Note: the PDK is modified. The flow below ran on IHP SG13G2 with a modified .lib file, in which the cells' delays, pin capacitances and power were randomly rescaled. The results are therefore not those of the original IHP SG13G2. The other PDK files (.lef, .gds, wire RC) are unchanged.

<file path="src/rtl/fifo_mem_param.sv">
// Synchronous FIFO, depth 2**ADDR_W, with occupancy count and programmable almost-full/almost-empty flags.
// Define FIFO_ERR_EN to add a sticky err output for dropped writes and ignored reads.
module fifo_mem_param #(
  parameter int DATA_W = 10,
  parameter int ADDR_W = 4
) (
  input  logic              clk,
  input  logic              reset,
  input  logic              wr_en,
  input  logic              rd_en,
  input  logic [DATA_W-1:0] data_in,
  input  logic [ADDR_W-1:0] af_thresh,
  input  logic [ADDR_W-1:0] ae_thresh,
  output logic [DATA_W-1:0] data_out,
  output logic              valid_out,
  output logic              full,
  output logic              empty,
  output logic              almost_full,
  output logic              almost_empty,
  output logic [ADDR_W:0]   fill_level
`ifdef FIFO_ERR_EN
  ,
  output logic              err
`endif
);

  localparam int DEPTH = 2 ** ADDR_W;
  localparam logic [ADDR_W:0] DEPTH_L = DEPTH[ADDR_W:0];

  logic [DATA_W-1:0] mem [DEPTH];
  logic [ADDR_W-1:0] wr_ptr;
  logic [ADDR_W-1:0] rd_ptr;
  logic [ADDR_W:0]   fill_next;
  logic              rd_acc;
  logic              wr_acc;

  // A write into a full FIFO is only allowed when a read frees a slot in the same cycle.
  assign rd_acc = rd_en & ~empty;
  assign wr_acc = wr_en & (~full | rd_acc);

  always_comb begin
    fill_next = fill_level;
    case ({wr_acc, rd_acc})
      2'b10:   fill_next = fill_level + 1'b1;
      2'b01:   fill_next = fill_level - 1'b1;
      default: fill_next = fill_level;
    endcase
  end

  always_ff @(posedge clk) begin
    if (wr_acc && !reset) mem[wr_ptr] <= data_in;
  end

  always_ff @(posedge clk) begin
    if (reset) begin
      wr_ptr     <= '0;
      rd_ptr     <= '0;
      fill_level <= '0;
      data_out   <= '0;
      valid_out  <= 1'b0;
      full       <= 1'b0;
      empty      <= 1'b1;
    end else begin
      if (wr_acc) wr_ptr <= wr_ptr + 1'b1;
      if (rd_acc) begin
        data_out <= mem[rd_ptr];
        rd_ptr   <= rd_ptr + 1'b1;
      end
      valid_out  <= rd_acc;
      fill_level <= fill_next;
      full       <= (fill_next == DEPTH_L);
      empty      <= (fill_next == '0);
    end
  end

  assign almost_full  = (fill_level >= {1'b0, af_thresh});
  assign almost_empty = (fill_level <= {1'b0, ae_thresh});

`ifdef FIFO_ERR_EN
  always_ff @(posedge clk) begin
    if (reset) begin
      err <= 1'b0;
    end else if ((wr_en & full & ~rd_acc) | (rd_en & empty)) begin
      err <= 1'b1;
    end
  end
`endif

endmodule

</file>
<file path="config.mk">
export PLATFORM = ihp-sg13g2
export DESIGN_NAME = fifo_mem_param
export DESIGN_NICKNAME = d
export VERILOG_FILES = /design/src/rtl/fifo_mem_param.sv
export SDC_FILE = /design/constraint.sdc
export NUM_CORES = 1
export LEC_CHECK = 0
export BUFFER_PORTS_ARGS = -buffer_cell sg13g2_buf_2
export CAP_MARGIN = 0
export CELL_PAD_IN_SITES_DETAIL_PLACEMENT = 1
export CELL_PAD_IN_SITES_GLOBAL_PLACEMENT = 1
export CORE_MARGIN = 20
export CORE_UTILIZATION = 55
export CTS_CLUSTER_SIZE = 4
export DETAILED_ROUTE_END_ITERATION = 12
export LIB_FILES = /design/modified/sg13g2_stdcell_typ_1p20V_25C.lib
export PLACE_DENSITY_LB_ADDON = 0.15
export SYNTH_ARGS = -nofsm -noshare
export SYNTH_HDL_FRONTEND = slang
export SYNTH_SLANG_ARGS = --single-unit
</file>
<file path="constraint.sdc">
create_clock -name clk -period 4.25 [get_ports clk]
set_clock_uncertainty 0.15 [all_clocks]
set_input_delay 0.2125 -clock clk [delete_from_list [all_inputs] [get_ports clk]]
set_output_delay 0.2125 -clock clk [all_outputs]
set_load 0.02 [all_outputs]
</file>
<file path="ihp-sg13g2_excerpts/config.mk">
# Some lines of ihp-sg13g2/config.mk
# The design's config.mk overrides what is set with ?=.
export DONT_USE_CELLS += \
sg13g2_lgcp_1 \
sg13g2_sighold \
sg13g2_slgcp_1 \
sg13g2_dfrbp_2
export IO_PLACER_V ?= Metal2
export IO_PLACER_H ?= Metal3
export CORE_MARGIN ?= 17.5
export PLACE_DENSITY ?= 0.65
export MIN_ROUTING_LAYER    ?= Metal2
export MAX_ROUTING_LAYER    ?= Metal5
</file>
<file path="ihp-sg13g2_excerpts/tech.lef">
# Some lines of ihp-sg13g2/lef/sg13g2_tech.lef
LAYER Metal1
  TYPE ROUTING ;
  DIRECTION HORIZONTAL ;
  PITCH 0.42 ;
  WIDTH 0.16 ;
END Metal1
LAYER Metal2
  TYPE ROUTING ;
  DIRECTION VERTICAL ;
  PITCH 0.48 ;
  WIDTH 0.20 ;
END Metal2
LAYER Metal3
  TYPE ROUTING ;
  DIRECTION HORIZONTAL ;
  PITCH 0.42 ;
  WIDTH 0.20 ;
END Metal3
LAYER Metal4
  TYPE ROUTING ;
  DIRECTION VERTICAL ;
  PITCH 0.48 ;
  WIDTH 0.20 ;
END Metal4
LAYER Metal5
  TYPE ROUTING ;
  DIRECTION HORIZONTAL ;
  PITCH 0.42 ;
  WIDTH 0.20 ;
END Metal5
# Some lines of ihp-sg13g2/lef/sg13g2_stdcell.lef
SITE CoreSite
  CLASS CORE ;
  SIZE 0.48 BY 3.78 ;
END CoreSite
</file>
<file path="ihp-sg13g2_excerpts/setRC.tcl">
# Some lines of ihp-sg13g2/setRC.tcl
# kohm/um and pF/um, for estimates until the routed wires are extracted.
set_layer_rc -layer Metal2 -resistance 2.53519E-03 -capacitance 1.69121E-04
set_layer_rc -layer Metal3 -resistance 1.54329E-03 -capacitance 1.82832E-04
set_layer_rc -layer Metal4 -resistance 6.31424E-04 -capacitance 1.66454E-04
set_layer_rc -layer Metal5 -resistance 6.84051E-04 -capacitance 8.57431E-05
set_wire_rc -signal -resistance 2.07259E-03 -capacitance 1.73072E-04
set_wire_rc -clock -resistance 2.48603E-03 -capacitance 1.44812E-04
</file>
<file path="ihp-sg13g2_excerpts/modified/cells.lib">
/* Modified .lib (not the original IHP SG13G2 values) */
/* Excerpt of the modified library that the flow read. Cells: for some kinds of gate, the type with
   the most total area after synthesis of run 1. It also covers part of the worst setup path after
   layout of run 1. Some of that path's arcs have their delay table, with only the index points near
   the path's slews and loads. Where several tables fit an arc's edges, the slowest sets its delay;
   tables that set no delay on this path are left out. Further tables are examples, with their first
   few index points only. Other cells, attributes and tables are omitted. */
/* /design/modified/sg13g2_stdcell_typ_1p20V_25C.lib (modified) */
library (sg13g2_stdcell_typ_1p20V_25C) {
  delay_model : table_lookup;
  capacitive_load_unit (1,pf);
  leakage_power_unit : "1pW";
  time_unit : "1ns";
  voltage_unit : "1V";
  nom_voltage : 1.2;
  power_lut_template (POWER_7x7ds1) {
    variable_1 : input_transition_time;
    variable_2 : total_output_net_capacitance;
  }
  lu_table_template (TIMING_DELAY_7x7ds1) {
    variable_1 : input_net_transition;
    variable_2 : total_output_net_capacitance;
  }
  power_lut_template (passive_POWER_7x1ds1) {
    variable_1 : input_transition_time;
  }
  cell (sg13g2_a21oi_2) {
    area : 14.5152;
    pin (Y) {
      direction : "output";
      function : "!((A1*A2)+B1)";
      max_capacitance : 0.6;
      timing () {
        related_pin : "A2";
        timing_sense : negative_unate;
        timing_type : combinational;
        cell_rise (TIMING_DELAY_7x7ds1) {
          index_1 ("0.0966, 0.174, 0.3294");
          index_2 ("0.001, 0.0468");
          values ( \
            "0.0934728, 0.260439", \
            "0.112497, 0.293562", \
            "0.136901, 0.352073" \
          );
        }
      }
    }
    pin (A1) {
      direction : "input";
      capacitance : 0.00627808;
    }
    pin (A2) {
      direction : "input";
      capacitance : 0.0065667;
    }
    pin (B1) {
      direction : "input";
      capacitance : 0.00609132;
    }
  }
  cell (sg13g2_a22oi_1) {
    area : 10.8486;
    cell_leakage_power : 169.415;
    pin (Y) {
      direction : "output";
      function : "!((A1*A2)+(B1*B2))";
      max_capacitance : 0.3;
    }
    pin (A1) {
      direction : "input";
      capacitance : 0.0033519;
    }
    pin (A2) {
      direction : "input";
      capacitance : 0.00334335;
    }
    pin (B1) {
      direction : "input";
      capacitance : 0.0032809;
    }
    pin (B2) {
      direction : "input";
      capacitance : 0.00325662;
    }
  }
  cell (sg13g2_and2_1) {
    area : 9.072;
    cell_leakage_power : 227.056;
    pin (X) {
      direction : "output";
      function : "(A*B)";
      max_capacitance : 0.3;
      timing () {
        related_pin : "B";
        timing_sense : positive_unate;
        timing_type : combinational;
        cell_rise (TIMING_DELAY_7x7ds1) {
          index_1 ("0.0966, 0.174, 0.3294");
          index_2 ("0.001, 0.0234");
          values ( \
            "0.0824434, 0.138845", \
            "0.0995166, 0.156889", \
            "0.124144, 0.183561" \
          );
        }
      }
    }
    pin (A) {
      direction : "input";
      capacitance : 0.00221203;
    }
    pin (B) {
      direction : "input";
      capacitance : 0.00220642;
    }
  }
  cell (sg13g2_buf_1) {
    area : 7.2576;
    cell_leakage_power : 132.38;
    pin (X) {
      direction : "output";
      function : "A";
      max_capacitance : 0.3;
      internal_power () {
        related_pin : "A";
        rise_power (POWER_7x7ds1) {
          index_1 ("0.0186, 0.0966");
          index_2 ("0.001, 0.0234");
          values ( \
            "0.00365723, 0.00391963", \
            "0.00348355, 0.00369863" \
          );
        }
      }
    }
    pin (A) {
      direction : "input";
      capacitance : 0.00248973;
    }
  }
  cell (sg13g2_buf_2) {
    area : 9.072;
    pin (X) {
      direction : "output";
      function : "A";
      max_capacitance : 0.6;
      timing () {
        related_pin : "A";
        timing_sense : positive_unate;
        timing_type : combinational;
        cell_rise (TIMING_DELAY_7x7ds1) {
          index_1 ("0.0186, 0.0966, 0.174");
          index_2 ("0.001, 0.0468, 0.078");
          values ( \
            "0.0734495, 0.165325, 0.222657", \
            "0.122496, 0.215787, 0.273056", \
            "0.15423, 0.249462, 0.306819" \
          );
        }
      }
    }
    pin (A) {
      direction : "input";
      capacitance : 0.00288119;
    }
  }
  cell (sg13g2_dfrbpq_1) {
    area : 48.9888;
    cell_leakage_power : 418.623;
    pin (Q) {
      direction : "output";
      function : "IQ";
      max_capacitance : 0.3;
      timing () {
        related_pin : "CLK";
        timing_sense : non_unate;
        timing_type : rising_edge;
        cell_rise (TIMING_DELAY_7x7ds1) {
          index_1 ("0.0186, 0.0966");
          index_2 ("0.001, 0.0234");
          values ( \
            "0.156312, 0.221556", \
            "0.193883, 0.259702" \
          );
        }
      }
    }
    pin (CLK) {
      direction : "input";
      capacitance : 0.00282507;
      internal_power () {
        rise_power (passive_POWER_7x1ds1) {
          index_1 ("0.0186, 0.0966, 0.174");
          values ( \
            "0.00718042, 0.00692933, 0.00694648" \
          );
        }
      }
    }
    pin (D) {
      direction : "input";
      capacitance : 0.00144801;
    }
    pin (RESET_B) {
      direction : "input";
      capacitance : 0.00518839;
    }
    ff (IQ,IQN) {
      clear : "RESET_B'";
      clocked_on : "CLK";
      next_state : "D";
    }
  }
  cell (sg13g2_inv_1) {
    area : 5.4432;
    cell_leakage_power : 57.3329;
    pin (Y) {
      direction : "output";
      function : "!(A)";
      max_capacitance : 0.3;
      timing () {
        related_pin : "A";
        timing_sense : negative_unate;
        timing_type : combinational;
        cell_rise (TIMING_DELAY_7x7ds1) {
          index_1 ("0.0186, 0.0966");
          index_2 ("0.001, 0.0234");
          values ( \
            "0.0158348, 0.0653706", \
            "0.0306717, 0.0980818" \
          );
        }
      }
    }
    pin (A) {
      direction : "input";
      capacitance : 0.00309685;
    }
  }
  cell (sg13g2_mux2_1) {
    area : 18.144;
    cell_leakage_power : 426.166;
    pin (X) {
      direction : "output";
      function : "(!S*A0)+(S*A1)";
      max_capacitance : 0.3;
      timing () {
        related_pin : "S";
        timing_sense : negative_unate;
        timing_type : combinational;
        when : "(A0 * !A1)";
        cell_rise (TIMING_DELAY_7x7ds1) {
          index_1 ("0.0966, 0.174, 0.3294");
          index_2 ("0.001, 0.0234");
          values ( \
            "0.136954, 0.200752", \
            "0.156007, 0.219782", \
            "0.183051, 0.246884" \
          );
        }
      }
      internal_power () {
        related_pin : "S";
        rise_power (POWER_7x7ds1) {
          index_1 ("0.0186, 0.0966, 0.174");
          index_2 ("0.001, 0.0234");
          values ( \
            "0.00789679, 0.00822791", \
            "0.00781732, 0.00813166", \
            "0.00779018, 0.00804292" \
          );
        }
      }
    }
    pin (A0) {
      direction : "input";
      capacitance : 0.00228005;
    }
    pin (A1) {
      direction : "input";
      capacitance : 0.00236538;
    }
    pin (S) {
      direction : "input";
      capacitance : 0.00414125;
    }
  }
  cell (sg13g2_nand3_1) {
    area : 9.072;
    cell_leakage_power : 98.5188;
    pin (Y) {
      direction : "output";
      function : "!(A*B*C)";
      max_capacitance : 0.3;
    }
    pin (A) {
      direction : "input";
      capacitance : 0.0025054;
    }
    pin (B) {
      direction : "input";
      capacitance : 0.00261826;
    }
    pin (C) {
      direction : "input";
      capacitance : 0.00259188;
    }
  }
  cell (sg13g2_nand4_1) {
    area : 10.8864;
    pin (Y) {
      direction : "output";
      function : "!(A*B*C*D)";
      max_capacitance : 0.3;
      timing () {
        related_pin : "D";
        timing_sense : negative_unate;
        timing_type : combinational;
        cell_fall (TIMING_DELAY_7x7ds1) {
          index_1 ("0.0966, 0.174, 0.3294");
          index_2 ("0.039, 0.0648");
          values ( \
            "0.43354, 0.646587", \
            "0.458728, 0.671743", \
            "0.504595, 0.719179" \
          );
        }
      }
    }
    pin (A) {
      direction : "input";
      capacitance : 0.0024978;
    }
    pin (B) {
      direction : "input";
      capacitance : 0.002619;
    }
    pin (C) {
      direction : "input";
      capacitance : 0.00263529;
    }
    pin (D) {
      direction : "input";
      capacitance : 0.00260943;
    }
  }
  cell (sg13g2_nor2_1) {
    area : 7.2576;
    cell_leakage_power : 110.288;
    pin (Y) {
      direction : "output";
      function : "!(A+B)";
      max_capacitance : 0.3;
      timing () {
        related_pin : "A";
        timing_sense : negative_unate;
        timing_type : combinational;
        cell_rise (TIMING_DELAY_7x7ds1) {
          index_1 ("0.0186, 0.0966");
          index_2 ("0.001, 0.0234, 0.039");
          values ( \
            "0.0436258, 0.179834, 0.273204", \
            "0.068235, 0.212202, 0.305886" \
          );
        }
      }
    }
    pin (A) {
      direction : "input";
      capacitance : 0.00304068;
    }
    pin (B) {
      direction : "input";
      capacitance : 0.00291906;
    }
  }
  cell (sg13g2_o21ai_1) {
    area : 9.072;
    cell_leakage_power : 182.362;
    pin (Y) {
      direction : "output";
      function : "!((A1+A2)*B1)";
      max_capacitance : 0.3;
      timing () {
        related_pin : "A1";
        timing_sense : negative_unate;
        timing_type : combinational;
        cell_rise (TIMING_DELAY_7x7ds1) {
          index_1 ("0.0186, 0.0966");
          index_2 ("0.001, 0.0234");
          values ( \
            "0.0715204, 0.239281", \
            "0.102023, 0.273954" \
          );
        }
      }
    }
    pin (A1) {
      direction : "input";
      capacitance : 0.00411329;
    }
    pin (A2) {
      direction : "input";
      capacitance : 0.00407553;
    }
    pin (B1) {
      direction : "input";
      capacitance : 0.00391575;
    }
  }
  cell (sg13g2_or2_1) {
    area : 9.072;
    cell_leakage_power : 159.704;
    pin (X) {
      direction : "output";
      function : "(A+B)";
      max_capacitance : 0.3;
      timing () {
        related_pin : "A";
        timing_sense : positive_unate;
        timing_type : combinational;
        cell_rise (TIMING_DELAY_7x7ds1) {
          index_1 ("0.0186, 0.0966, 0.174");
          index_2 ("0.001, 0.0234");
          values ( \
            "0.0383294, 0.0831919", \
            "0.0636007, 0.108819", \
            "0.079898, 0.125708" \
          );
        }
      }
    }
    pin (A) {
      direction : "input";
      capacitance : 0.00227125;
    }
    pin (B) {
      direction : "input";
      capacitance : 0.00211335;
    }
  }
  cell (sg13g2_tiehi) {
    area : 7.2576;
    cell_leakage_power : 56.9048;
    pin (L_HI) {
      direction : "output";
      function : "1";
    }
  }
  cell (sg13g2_xnor2_1) {
    area : 14.5152;
    cell_leakage_power : 321.366;
    pin (Y) {
      direction : "output";
      function : "!(A^B)";
      max_capacitance : 0.3;
      timing () {
        related_pin : "A";
        timing_sense : non_unate;
        timing_type : combinational;
        cell_rise (TIMING_DELAY_7x7ds1) {
          index_1 ("0.0186, 0.0966");
          index_2 ("0.001, 0.0234");
          values ( \
            "0.0658193, 0.225562", \
            "0.0991447, 0.264485" \
          );
        }
      }
    }
    pin (A) {
      direction : "input";
      capacitance : 0.00680237;
    }
    pin (B) {
      direction : "input";
      capacitance : 0.00615686;
    }
  }
}
</file>
(results with the modified .lib)
# Yosys cells after proc, flatten, opt, wreduce, memory -nomap -nowiden
# Memories as Yosys holds them, arrays and structs flattened. A register that Yosys moved wholly into a read port is not among the register bits.
# Cells that the tools add are included.
# Widths: inputs -> output; s select.
dict set report classes {
  n_addsub 4
  order_cmp 2
  eq_ne 3
  muxes 3
  n_bitwise 5
  reduce_logical 3
}
# operator count
set ops {}
lappend ops {{$pmux 5 s2} 1}
lappend ops {{$add 4x1->4 const B} 2}
lappend ops {{$add 5x1->5 const B} 1}
lappend ops {{$eq 5x5->1 const B} 1}
lappend ops {{$ge 5x4->1} 1}
lappend ops {{$le 5x4->1} 1}
lappend ops {{$logic_not 5->1} 1}
lappend ops {{$sub 5x1->5 const B} 1}
lappend ops {{$and 1x1->1} 2}
lappend ops {{$eq 2x1->1 const B} 1}
lappend ops {{$eq 2x2->1 const B} 1}
lappend ops {{$mux 1} 2}
lappend ops {{$not 1->1} 2}
lappend ops {{$logic_and 1x1->1} 1}
lappend ops {{$logic_not 1->1} 1}
lappend ops {{$or 1x1->1} 1}
dict set report word_totals {
  regBits 16
  mem_bits_rw 160
  in_bits 22
  out_inout_bits 20
  wordCells 27
  memories 1
}
# name words word_bits rd rd_clocked_by_memory_dff write_ports line_no
set mem_list {}
lappend mem_list {mem 16 10 1 1 1 30} ;# logic [DATA_W-1:0] mem [DEPTH];

# Logic depth before layout (Yosys ltp)
# Gate-level depths: netlist of run 1.
dict set report depth {
  word_depth 7
  mapped_depth 7
  ltp_nobuf 5
}

# Worst setup path before layout of run 1
# Ideal clock, no wire load.
dict set report synth_timing {
  path_kind {reg-to-reg}
  from {reg empty}
  to {mem mem[7][0]}
  setup_ps 117
  t_arrival_ps 1169
  required_ps 3983
  slack_ps 2814
  stages_incl_launch_ff 8
  n_path_buf 2
  synth_period_minus_slack_ps 1436
  path_cell_list {dfrbpq_1 > nand2b_2 > a21oi_2 > and2_1 > buf_8 > nand4_1 > buf_4 > mux2_1}
}
dict set report synth_via {
  elab_chain_cells 7
}
# item line_no
set synth_rtl {}
lappend synth_rtl {{start: declaration} 17} ;# output logic empty,
lappend synth_rtl {{start signal: assignment} 72} ;# empty <= (fill_next == '0);
lappend synth_rtl {{$not 1->1} 38} ;# assign rd_acc = rd_en & ~empty;
lappend synth_rtl {{$and 1x1->1} 38}
lappend synth_rtl {{$or 1x1->1} 39} ;# assign wr_acc = wr_en & (~full | rd_acc);
lappend synth_rtl {{$and 1x1->1} 39}
lappend synth_rtl {{$logic_and 1x1->1} 51} ;# if (wr_acc && !reset) mem[wr_ptr] <= data_in;
lappend synth_rtl {{$mux 1} 51}
lappend synth_rtl {{$mux 1 (not written as such)} 51}
lappend synth_rtl {{end: declaration} 30}
# No other way between the ends.

# Worst setup path in the final report of run 1
dict set report layout_timing {
  from {in rd_en}
  to {mem mem[15][4]}
}
dict set report layout_via {
  elab_chain_cells 6
}
# item line_no
set layout_rtl {}
lappend layout_rtl {{start: declaration} 10} ;# input logic rd_en,
lappend layout_rtl {{$and 1x1->1} 38}
lappend layout_rtl {{$or 1x1->1} 39}
lappend layout_rtl {{$and 1x1->1} 39}
lappend layout_rtl {{$logic_and 1x1->1} 51}
lappend layout_rtl {{$mux 1} 51}
lappend layout_rtl {{$mux 1 (not written as such)} 51}
# No other way between the ends.

# Cells and area after synthesis of run 1, for the excerpt's cell types
# lib_cell count area_um2
set synth_cells_by_type {}
lappend synth_cells_by_type {dfrbpq_1 186 9111.9}
lappend synth_cells_by_type {mux2_1 171 3102.6}
lappend synth_cells_by_type {buf_1 37 268.5}
lappend synth_cells_by_type {nor2_1 32 232.2}
lappend synth_cells_by_type {buf_2 21 190.5}
lappend synth_cells_by_type {a22oi_1 16 173.6}
lappend synth_cells_by_type {xnor2_1 10 145.2}
lappend synth_cells_by_type {nand3_1 14 127.0}
lappend synth_cells_by_type {o21ai_1 10 90.7}
lappend synth_cells_by_type {nand4_1 6 65.3}
lappend synth_cells_by_type {and2_1 5 45.4}
lappend synth_cells_by_type {inv_1 8 43.5}
lappend synth_cells_by_type {or2_1 4 36.3}
lappend synth_cells_by_type {a21oi_2 1 14.5}
lappend synth_cells_by_type {tiehi 1 7.3}
lappend synth_cells_by_type {{other types (17)} 91 2039.4}
lappend synth_cells_by_type {{all cells} 613 15694.0}

# Slew, load and delay along the final worst setup path of run 1
# Extracted parasitics: loads include the wires, and delays are computed at the effective capacitance, not at the whole load.
dict set report layout_launch {
  path_kind {input-to-reg}
  port_arrival_ns 0.2125
}
# lib_cell pins edges input_wire_delay_ns input_slew_ns load_pF cell_delay_ns out_arrival_ns
set layout_path_arcs {}
lappend layout_path_arcs {dlygate4sd3_1 A->X rise->rise 0.0001 0.0002 0.0040 0.4530 0.6656}
lappend layout_path_arcs {buf_2 A->X rise->rise 0.0000 0.0498 0.0103 0.1118 0.7774}
lappend layout_path_arcs {nand2b_2 B->Y rise->fall 0.0001 0.0433 0.0418 0.1362 0.9137}
lappend layout_path_arcs {a21oi_2 A2->Y fall->rise 0.0010 0.1431 0.0295 0.2138 1.1285}
lappend layout_path_arcs {and2_1 B->X rise->rise 0.0007 0.1788 0.0194 0.1473 1.2766}
lappend layout_path_arcs {buf_1 A->X rise->rise 0.0004 0.0734 0.0295 0.2044 1.4814}
lappend layout_path_arcs {nand4_1 D->Y rise->fall 0.0003 0.1653 0.0456 0.5093 1.9910}
lappend layout_path_arcs {buf_1 A->X fall->fall 0.0004 0.5406 0.0399 0.3406 2.3320}
lappend layout_path_arcs {mux2_1 S->X fall->rise 0.0014 0.1737 0.0043 0.1654 2.4989}
dict set report layout_capture {
  t_arrival_ns 2.4989
  required_ns 4.5121
  slack_ns 2.0132
}

(results with the modified .lib)
==> summary.txt, run 1 <==
LAYOUT
----------------------------------------------------------------------------
Top library cells by usage in the layout, fill and taps aside   sg13g2_dfrbpq_1 (186), sg13g2_tiehi (186), sg13g2_mux2_1 (171), sg13g2_buf_1 (60), sg13g2_buf_2 (47)
Number of nets at the end of the flow                                    925
Area occupied by registers                                         9112 um^2
Filler cells                                                            1434
Number of non-filler instances in the completed layout                   907
Share of post-route cells with drive strength above 1                 10.92%
Final Util                                                            69.81%
ANT cells                                                                  0
Area taken by multi-input logic gates                              6035 um^2
Area delta synth->final                                               21.81%

FLOORPLAN
----------------------------------------------------------------------------
Die area                                                          43650 um^2
Core box area                                                     27380 um^2
Io pins                                                                   42
Std cell rows                                                             43
Tap Cells                                                                  0
Die Width                                                           208.9 um
Die H                                                               208.9 um
Starting utilization of the core area                                 57.31%

CTS
----------------------------------------------------------------------------
H-tree depth                                                               5
Clock latency at the later pin of the worst-skew pair                0.53 ns
TritonCTS clock tree                                                    done
Clock tree sinks                                                         186
Post-cts resize count                                                      0
Clock tree buffer depth                                                    3
Num CTS Buffers                                                           49
Clk root buf                                                    sg13g2_buf_8
Clk pin slew, worst setup/hold paths                                 0.04 ns

LOGIC SYNTHESIS
----------------------------------------------------------------------------
Post-synthesis sequential area ratio                                  58.06%
Avg Synthesized Cell Area                                         25.60 um^2
Area share of the largest cell type after synthesis                   58.06%
Biggest area contributors in the synthesized netlist            sg13g2_dfrbpq_1 (58%), sg13g2_mux2_1 (20%), sg13g2_mux4_1 (9.7%)
Number of instances in the synthesized netlist                           613
Summed instance area of the synthesized netlist                   15690 um^2
Post-synth cell types                                                     32
Count of yosys warnings during synthesis                                   1
Yosys top cell by area                                          sg13g2_dfrbpq_1
Register bit count reported by yosys                                     186

PLACEMENT
----------------------------------------------------------------------------
GPL Wtd Cong                                                          0.5256
Count of port buffers added during placement                              41
Detailed placer's ending HPWL                                       22300 um
Number of placed cells counting well taps                                839

GLOBAL ROUTE
----------------------------------------------------------------------------
GR Metal2 Demand/Resource                                             24.73%
Maximum number of pins on one net before global-route repair              17
Metal4 track demand over resource in global routing                  0.1004%
Metal3 layer usage reported by global route                           14.29%
Global-route wire length before repair                              46970 um
Busiest layer in global routing                                       Metal2
Overall routing resource usage                                        9.483%
Remaining global-route overflow                                            0
Initial antenna violation count                                            0
Number of global-route vias before repair                               6138

TIMING
----------------------------------------------------------------------------
Maximum clock rate                                                0.4471 GHz
RSZ-0062 raised after global routing                                      no
Number of max-fanout violations in the final report                        1
Max-slew violation count                                                   0
Tmin final                                                          2.237 ns
Transition at the pin with the smallest max-transition slack       0.5406 ns
Final Cycle Share                                                     52.63%
Post-route setup TNS                                                    0 ns
Worst relative slew slack                                             78.44%
Endpoints failing hold                                                     0
Setup Viol. Count Final                                                    0

POWER
----------------------------------------------------------------------------
Seq pwr share                                                          50.8%
Sw Ratio                                                              23.55%
Combinational share of power                                           10.8%
Ratio of total power to cell area                               178.8 nW/um^2
Static power due to leakage                                         603.6 nW
Internal power contribution                                         2.613 mW
Total net switching power                                           805.0 uW
Worst voltage drop across the vdd grid                            0.004997 V
Clock power frac                                                       38.4%

DETAILED ROUTING
----------------------------------------------------------------------------
Initial detailed-routing violation count                                 292
TritonRoute pass-1 iters                                                   4
Via count                                                               5584
Drt wl/cell                                                         33.79 um
Post-route ant nets                                                        0
Count of unresolved DRC violations after routing                           0
Routed vias/inst                                                       6.157
Wire length after detailed routing                                  30640 um

CRITICAL PATH
----------------------------------------------------------------------------
Crit Path Class                                                    in -> reg
Category of the worst setup path capture point                     flip-flop
Worst Path Max Fanout                                                      7
CP Launch Type                                                     input pin
Required time at the worst-slack endpoint                            4.51 ns
Crit path DAT                                                        2.50 ns

STATUS
----------------------------------------------------------------------------
Status                                                          complete, but fails checks
Violations in the final reports                                 fanout limit

JOB
----------------------------------------------------------------------------
Max Cap Viol                                                               0

MIN PATH
----------------------------------------------------------------------------
Class of the worst hold path                                      reg -> reg

[Yosys cell counts]
master,instances
sg13g2_tiehi,1
sg13g2_nand2b_2,1
sg13g2_nor3_1,7
sg13g2_and2_1,5
sg13g2_xor2_1,2
sg13g2_a21o_1,2
sg13g2_a21oi_1,1
sg13g2_nand4_1,6
sg13g2_xnor2_1,10
sg13g2_nand3_1,14
sg13g2_nand2_1,16
sg13g2_nor2b_1,5
sg13g2_inv_1,8
sg13g2_mux2_1,171
sg13g2_buf_8,1
sg13g2_nor3_2,1
sg13g2_o21ai_1,10
sg13g2_a22oi_1,16
sg13g2_nor2_1,32
sg13g2_a221oi_1,3
sg13g2_or3_1,1
sg13g2_buf_1,37
sg13g2_nor4_1,1
sg13g2_dfrbpq_1,186
sg13g2_mux4_1,40
sg13g2_or2_1,4
sg13g2_nand3b_1,1
sg13g2_buf_4,1
sg13g2_nand2b_1,7
sg13g2_buf_2,21
sg13g2_a21oi_2,1
sg13g2_or4_1,1
[per-stage QoR]
| step | hold slack (ns) | total power, mW | area (um^2) | setup slack, ns |
|---|---|---|---|---|
| floorplan | 0.1365 | 2.008 | 17040 | 2.814 |
| global placement | 0.1454 | 2.092 | 17350 | 2.086 |
| detailed placement | 0.1467 | 2.110 | 17350 | 1.950 |
| CTS | 0.1593 | 3.426 | 19120 | 1.952 |
| global route | 0.1679 | 3.546 | 19120 | 1.872 |
| finish | 0.1575 | 3.418 | 19120 | 2.013 |
[registers in the layout, summed over array words and instances, names as in the netlist]
signal / flops
full: 1
fill_level: 5
empty: 1
valid_out: 1
data_out: 10
rd_ptr: 4
wr_ptr: 4
mem: 160
[layout make-up]
class	count	share of cell area, %
Timing Repair Buffer	114	5.334
Inverter	8	0.2278
Tie cell	186	7.061
Clock buffer	55	8.152
Multi-Input combinational cell	358	31.57
Sequential cell	186	47.66
[per-layer routing]
layer	wire length, um	vias up
Metal1	-	2814
Metal2	16690	2652
Metal3	12810	118
Metal4	1143	0
Metal5	0	-
[worst paths after layout]
kind                                start          to  slack (ns)  cells past startpoint
worst max-delay path                rd_en  mem[15][4]        2.01                      9
worst min-delay path            mem[4][3]   mem[4][3]        0.16                      1
worst max register to register      empty  mem[15][4]        2.02                      7
worst min register to register  mem[4][3]   mem[4][3]        0.16                      1
[power by group through the flow]
stage	logic [mW]	registers, mW	clock network [mW]
6_report	0.370	1.74	1.31
5_1_grt	0.400	1.75	1.40
3_3_place_gp	0.346	1.75	0
2_1_floorplan	0.275	1.73	0
4_1_cts	0.368	1.74	1.32
3_5_place_dp	0.358	1.75	0
[timing repair]
action | in CTS | in global routing
setup buffers | 0 | 0
endpoints found under the hold margin | 116 | 0
hold buffers | 13 | 0
[logic make-up (layout without fill, tap and decap cells)]
logic type | after synthesis | after routing | share of synthesized area (%)
compound gates | 33 | 33 | 2.274
xor+xnor | 12 | 12 | 1.110
buf+inv | 68 | 177 | 3.445
flops | 186 | 186 | 58.06
mux | 211 | 211 | 29.48
other cells | 1 | 186 | 0.04624
simple gates | 102 | 102 | 5.584
[worst max-delay path, cell delays in order]
cell and delay, ns:
sg13g2_dlygate4sd3_1 0.45, sg13g2_buf_2 0.11, sg13g2_nand2b_2 0.14, sg13g2_a21oi_2 0.21, sg13g2_and2_1 0.15, sg13g2_buf_1 0.20
sg13g2_nand4_1 0.51, sg13g2_buf_1 0.34, sg13g2_mux2_1 0.17
Power figures use the tool's default switching activity.
==> inputs of run 2 (changes only) <==
Settings changed: CORE_UTILIZATION 55 to 47.
Clock period 4.25 ns to 1.9 ns, I/O delays scaled along.
(results with the modified .lib)
==> summary.txt, run 2 (synthesis gave the netlist of run 1 again) <==
CTS
----------------------------------------------------------------------------------
Clock tree buffer depth                                                          3   unchanged
Clock tree sinks                                                               186   unchanged
TritonCTS clock tree                                                          done
Num CTS Buffers                                                                 49   unchanged
Clock latency at the later pin of the worst-skew pair                      0.53 ns   about the same
Setup repair bufs after CTS                                                      0   unchanged
Clk pin slew, worst setup/hold paths                                       0.04 ns   about the same
Clk root buf                                                          sg13g2_buf_8
H-tree depth                                                                     5   unchanged

CRITICAL PATH
----------------------------------------------------------------------------------
CP Launch Type                                                           flip-flop
Category of the worst setup path capture point                           flip-flop
Worst Path Max Fanout                                                            8   +1
Worst path cell trace                                                 nand2b_2 -> a21oi_2 -> and2_1 -> nand4_1 -> buf_1 -> mux2_1
Max stage delay cell, worst path                                      sg13g2_nand4_1
Reg2reg path depth                                                               6   -1
Delay of the slowest critical-path stage                                   0.37 ns   -0.14 ns
Crit Path Class                                                         reg -> reg
Required time at the worst-slack endpoint                                  2.17 ns   -2.34 ns
Crit path DAT                                                              2.07 ns   -0.43 ns
Slack of the worst reg-to-reg path                                         0.09 ns   -1.93 ns

PLACEMENT
----------------------------------------------------------------------------------
Place WS                                                                0.09830 ns   -1.852 ns
GPL Wtd Cong                                                                0.4759   -9.5%
Count of port buffers added during placement                                    41   unchanged
Detailed placer's ending HPWL                                             22420 um   +0.53%

LAYOUT
----------------------------------------------------------------------------------
Flip-flop count of the largest register, all copies and words added            160   unchanged
ANT cells                                                                        0   unchanged
Area delta synth->final                                                     23.27%
Top library cells by usage in the layout, fill and taps aside         sg13g2_dfrbpq_1 (186), sg13g2_tiehi (186), sg13g2_mux2_1 (171), sg13g2_buf_1 (65), sg13g2_buf_2 (53)
Largest register by flop count                                                 mem
Biggest registers after layout                                        mem x160, data_out x10, fill_level x5
Number of nets at the end of the flow                                          943   +1.9%
Share of post-route cells with drive strength above 1                       12.11%   +1.2 points

POWER
----------------------------------------------------------------------------------
Seq pwr share                                                                50.8%   about the same
Ratio of total power to cell area                                     395.3 nW/um^2   +120%
Sw Ratio                                                                    23.50%   -0.051 points
Internal power contribution                                               5.850 mW   +120%
Static power due to leakage                                               898.2 nW   +49%
Combinational share of power                                                 10.9%   about the same
Total net switching power                                                 1.797 mW   +120%
Clock power frac                                                             38.4%   about the same
Worst voltage drop across the vdd grid                                  0.003508 V   -30%

DETAILED ROUTING
----------------------------------------------------------------------------------
Drt wl/cell                                                               32.14 um   -4.9%
Routed vias/inst                                                             5.939   -3.5%
Via count                                                                     5494   -1.6%
TritonRoute pass-1 iters                                                         4   unchanged
Initial detailed-routing violation count                                       206   -29%
Count of unresolved DRC violations after routing                                 0   unchanged
Wire length after detailed routing                                        29730 um   -3.0%
Post-route ant nets                                                              0   unchanged

TIMING
----------------------------------------------------------------------------------
Fin worst setup slack                                                   0.09386 ns   -1.919 ns
Final Cycle Share                                                           95.06%
Maximum clock rate                                                      0.5537 GHz
Worst relative slew slack                                                   84.80%   +6.4 points
Endpoints failing hold                                                           0   unchanged
Transition at the pin with the smallest max-transition slack             0.3810 ns   -0.1596 ns
Tmin final                                                                1.806 ns
Setup Viol. Count Final                                                          0   unchanged
Max-slew violation count                                                         0   unchanged
RSZ-0062 raised after global routing                                            no
Post-route setup TNS                                                          0 ns   unchanged
Number of max-fanout violations in the final report                              1   unchanged

FLOORPLAN
----------------------------------------------------------------------------------
Die Width                                                                 222.7 um   +6.6%
Std cell rows                                                                   47   +9.3%
Die area                                                                49610 um^2   +14%
Core box area                                                           32410 um^2   +18%
Starting utilization of the core area                                       48.43%   -8.9 points
Io pins                                                                         42   unchanged
Tap Cells                                                                        0   unchanged
Die H                                                                     222.7 um   +6.6%

GLOBAL ROUTE
----------------------------------------------------------------------------------
Initial antenna violation count                                                  0   unchanged
Remaining global-route overflow                                                  0   unchanged
Overall routing resource usage                                              8.282%   -1.2 points
Global-route wire length before repair                                    45950 um   -2.2%
Number of global-route vias before repair                                     6152   +0.23%
Maximum number of pins on one net before global-route repair                    17   unchanged

STATUS
----------------------------------------------------------------------------------
Status                                                                complete, but fails checks
Violations in the final reports                                       fanout limit

MIN PATH
----------------------------------------------------------------------------------
Class of the worst hold path                                             in -> reg
Cell depth of the worst hold path                                                3   +2

JOB
----------------------------------------------------------------------------------
Max Cap Viol                                                                     0   unchanged

==> run 2: layer usage <==
| layer | vias up | GRT usage [%] | wire length, um |
|---|---|---|---|
| Metal1 | 2857 | - | - |
| Metal2 | 2562 | 21.01 | 16240 |
| Metal3 | 73 | 12.79 | 12770 |
| Metal4 | 2 | 0.2236 | 712 |
| Metal5 | - | 0 | 7 |
==> run 2: metrics by stage <==
stage	cell area (um^2)	utilization [%]	std cells	power [mW]	hold WS, ns
final	19350	59.70	925	7.649	0.1217
after global placement	17570	54.22	857	4.699	0.1456
after CTS	19340	59.69	925	7.696	0.09037
after global routing	19350	59.70	925	7.974	0.09958
after detailed placement	17570	54.22	857	4.738	0.1467
after floorplan	17040	-	798	4.491	0.1365
==> run 2: path summary, 6_finish.rpt <==
| path | startpoint | to |
|---|---|---|
| max | empty | mem[7][9] |
| min | data_in[4] | mem[3][4] |
| max reg2reg | empty | mem[7][9] |
| min reg2reg | mem[11][6] | mem[11][6] |
==> run 2: area by class of cell <==
class | count | area, um^2
clock buffers | 55 | 1559
fillers | 1843 | 13060
inverters | 8 | 43.55
multi-input cells | 358 | 6035
flip-flops and latches | 186 | 9112
tie cells | 186 | 1350
repair buffers | 132 | 1248
==> run 2: what timing repair did <==
item	4_1_cts	5_1_grt
hold endpoints to repair	165	0
hold buffers	13	0
endpoints found under the setup margin	0	10
gates resized for setup	0	3
==> run 2: worst max-delay path: cells and delay by family (launching register included) <==
kind	cells	cell delay [ns]
AND/OR/NAND/NOR	3	0.71
multiplexers	1	0.15
AO/OA/AOI/OAI	1	0.20
flip-flops	1	0.19
buffers and inverters	1	0.28
==> run 2: power groups by stage <==
| stage | Combinational [mW] | Clock, mW | Sequential, mW |
|---|---|---|---|
| after detailed placement | 0.812 | 0 | 3.93 |
| after global routing | 0.908 | 3.15 | 3.91 |
| after global placement | 0.787 | 0 | 3.91 |
| final | 0.833 | 2.93 | 3.88 |
| after CTS | 0.832 | 2.98 | 3.89 |
| after floorplan | 0.615 | 0 | 3.88 |
==> inputs of run 3 (changes only) <==
Settings changed: ABC_AREA set to 1, CORE_UTILIZATION 47 to 44.
(results with the modified .lib)
==> summary.txt, run 3 <==
CTS
----------------------------------------------------------------------------------
Clock tree sinks                                                               186   unchanged
H-tree depth                                                                     5   unchanged
Clk pin slew, worst setup/hold paths                                       0.04 ns   about the same
TritonCTS clock tree                                                          done
Num CTS Buffers                                                                 49   unchanged
Clock latency at the later pin of the worst-skew pair                      0.55 ns   +0.02 ns
Clock tree buffer depth                                                          3   unchanged
Clk root buf                                                          sg13g2_buf_8

LAYOUT
----------------------------------------------------------------------------------
Area occupied by registers                                               9114 um^2   about the same
Area delta synth->final                                                     24.05%
Biggest registers after layout                                        mem x160, data_out x10, fill_level x5
Area taken by multi-input logic gates                                    6267 um^2   +3.8%
Most common library cell in the layout ignoring fill and taps         sg13g2_tiehi
Number of nets at the end of the flow                                         1375   +46%
Flip-flop count of the largest register, all copies and words added            160   unchanged
Share of post-route cells with drive strength above 1                       17.54%   +5.4 points
Largest register by flop count                                                 mem
Number of non-filler instances in the completed layout                        1357   +47%
Top library cells by usage in the layout, fill and taps aside         sg13g2_tiehi (186), sg13g2_dfrbpq_1 (185), sg13g2_nand2_1 (154), sg13g2_nor2_1 (152), sg13g2_o21ai_1 (95)
ANT cells                                                                        0   unchanged
Filler cells                                                                  2431   +32%

LOGIC SYNTHESIS
----------------------------------------------------------------------------------
Simple-gate portion of the synthesized area                                 21.30%   +16 points
Largest family of logic cells by synthesized area                     simple AND/OR/NAND/NOR gates
Compound-cell area share of the yosys netlist                               16.07%   +14 points
Multiplexer fraction of the synthesized cell area                          0.1094%   -29 points
Avg Synthesized Cell Area                                               16.45 um^2   -36%
Post-synthesis sequential area ratio                                        54.96%   -3.1 points
Area share of the largest cell type after synthesis                         54.96%   -3.1 points
Summed instance area of the synthesized netlist                         16580 um^2   +5.6%
Register bit count reported by yosys                                           186   unchanged
Leading register cell type out of synthesis                           sg13g2_dfrbpq_1
Yosys top cell by area                                                sg13g2_dfrbpq_1
Most frequent cell after synthesis                                    sg13g2_dfrbpq_1
Number of instances in the synthesized netlist                                1008   +64%
Biggest area contributors in the synthesized netlist                  sg13g2_dfrbpq_1 (55%), sg13g2_nand2_1 (6.7%), sg13g2_nor2_1 (6.7%)
List of most frequent post-synthesis cells                            sg13g2_dfrbpq_1 (186), sg13g2_nand2_1 (154), sg13g2_nor2_1 (153)
Count of yosys warnings during synthesis                                         1   unchanged
Post-synthesis xor/xnor area fraction                                     0.08755%   -1.0 points
Post-synth cell types                                                           30   -6.3%

FLOORPLAN
----------------------------------------------------------------------------------
Tap Cells                                                                        0   unchanged
Starting utilization of the core area                                       45.24%   -3.2 points
Die area                                                                54810 um^2   +10%
Io pins                                                                         42   unchanged
Die Width                                                                 234.1 um   +5.1%
Std cell rows                                                                   50   +6.4%
Die H                                                                     234.1 um   +5.1%
Core box area                                                           36650 um^2   +13%

CRITICAL PATH
----------------------------------------------------------------------------------
CP Launch Type                                                           flip-flop
Crit Path Class                                                         reg -> reg
Reg2reg start                                                                empty
Required time at the worst-slack endpoint                                  2.15 ns   -0.02 ns
Category of the worst setup path capture point                           flip-flop
Source of the critical timing path                                           empty
Worst Path Max Fanout                                                            6   -2
Crit path DAT                                                              2.10 ns   +0.03 ns

STATUS
----------------------------------------------------------------------------------
Violations in the final reports                                       fanout limit
Status                                                                complete, but fails checks

TIMING
----------------------------------------------------------------------------------
Transition at the pin with the smallest max-transition slack             0.3920 ns   +0.01093 ns
Post-route setup TNS                                                          0 ns   unchanged
Final Cycle Share                                                           97.02%   +2.0 points
Tmin final                                                                1.843 ns   +0.03720 ns
Setup Viol. Count Final                                                          0   unchanged
Worst relative slew slack                                                   84.37%   -0.44 points
Max-slew violation count                                                         0   unchanged
Number of max-fanout violations in the final report                              1   unchanged
Maximum clock rate                                                      0.5425 GHz   -2.0%
RSZ-0062 raised after global routing                                           yes
Endpoints failing hold                                                           0   unchanged

POWER
----------------------------------------------------------------------------------
Static power due to leakage                                                1012 nW   +13%
Ratio of total power to cell area                                     384.5 nW/um^2   -2.7%
Worst voltage drop across the vdd grid                                   0.01361 V   +290%

JOB
----------------------------------------------------------------------------------
Max Cap Viol                                                                     0   unchanged

DETAILED ROUTING
----------------------------------------------------------------------------------
Wire length after detailed routing                                        35980 um   +21%
TritonRoute pass-1 iters                                                         4   unchanged
Routed vias/inst                                                             5.592   -5.8%
Count of unresolved DRC violations after routing                                 0   unchanged
Drt wl/cell                                                               26.51 um   -18%
Initial detailed-routing violation count                                       426   +110%
Via count                                                                     7589   +38%
Post-route ant nets                                                              0   unchanged

GLOBAL ROUTE
----------------------------------------------------------------------------------
Initial antenna violation count                                                  0   unchanged
Remaining global-route overflow                                                  0   unchanged
Global-route wire length before repair                                    55710 um   +21%
Maximum number of pins on one net before global-route repair                    17   unchanged
Number of global-route vias before repair                                     7929   +29%
Overall routing resource usage                                              8.805%   +0.52 points

PLACEMENT
----------------------------------------------------------------------------------
GPL Wtd Cong                                                                0.4909   +3.2%
Detailed placer's ending HPWL                                             27260 um   +22%
Count of port buffers added during placement                                    41   unchanged
Number of placed cells counting well taps                                     1271   +48%

MIN PATH
----------------------------------------------------------------------------------
Class of the worst hold path                                             in -> reg
Critical hold path startpoint                                           data_in[2]

[run 3: cell count changes in the layout (fill, tap and decap cells not counted), sizes merged, moves of 55 or more]
cell / change
a21oi: +123
buf: +55
mux2: -170
nand2: +141
nor2: +121
o21ai: +85
[run 3: where the power goes]
part,internal (mW),switching (mW)
logic,0.298,0.704
clock network,1.65,1.31
registers,3.79,0.156
total,5.74,2.17
[run 3: routing by layer]
layer | up-vias | track usage [%] | wire, um
Metal4 | 0 | 0 | 1136
Metal2 | 3470 | 22.65 | 19440
Metal1 | 4027 | - | -
Metal3 | 92 | 13.57 | 15400
Metal5 | - | 0 | 0
[run 3: worst paths after layout]
kind / slack [ns] / cells past startpoint / end
worst min register to register: 0.15 / 2 / mem[5][7]
worst min-delay path: 0.10 / 4 / mem[4][2]
worst max register to register: 0.06 / 10 / mem[9][0]
worst max-delay path: 0.06 / 10 / mem[9][0]
[run 3: cells by family after synthesis]
group | after synthesis
buffers and inverters | 140
multiplexers | 1
XOR/XNOR | 1
AO/OA/AOI/OAI | 245
flip-flops | 186
other | 1
AND/OR/NAND/NOR | 434
[run 3: area by class of cell]
class	instances	share of cell area [%]
clock buffer	55	7.578
timing repair buffer	187	9.360
multi-input combinational	681	30.47
inverter	62	1.720
sequential	186	44.31
tie	186	6.563
[run 3: worst max-delay path, stage by stage, from the launching register on]
cell             delay (ns)
sg13g2_dfrbpq_2        0.19
sg13g2_or2_2           0.12
sg13g2_inv_8           0.03
sg13g2_o21ai_1         0.12
sg13g2_buf_1           0.15
sg13g2_nor2_1          0.07
sg13g2_inv_1           0.06
sg13g2_nor3_2          0.21
sg13g2_nand2b_1        0.26
sg13g2_buf_1           0.24
sg13g2_o21ai_1         0.12
[run 3: per-stage QoR]
| stage | hold WS, ns | area (um^2) | power, mW | worst slack [ns] | utilization (%) |
|---|---|---|---|---|---|
| floorplan | 0.04350 | 17920 | 4.579 | 0.3087 | - |
| global placement | 0.1332 | 18500 | 4.918 | 0.03746 | 50.47 |
| detailed placement | 0.1369 | 18500 | 4.958 | -0.01431 | 50.47 |
| CTS | 0.08638 | 20290 | 7.944 | 0.004260 | 55.37 |
| global route | 0.09497 | 20570 | 8.283 | -0.05031 | 56.12 |
| finish | 0.1047 | 20570 | 7.908 | 0.05666 | 56.12 |
[run 3: timing repair]
item,4_1_cts,5_1_grt
pin swaps,0,9
endpoints found under the hold margin,114,0
hold buffers,13,0
gates resized for setup,4,26
endpoints found under the setup margin,12,104
setup buffers,0,18
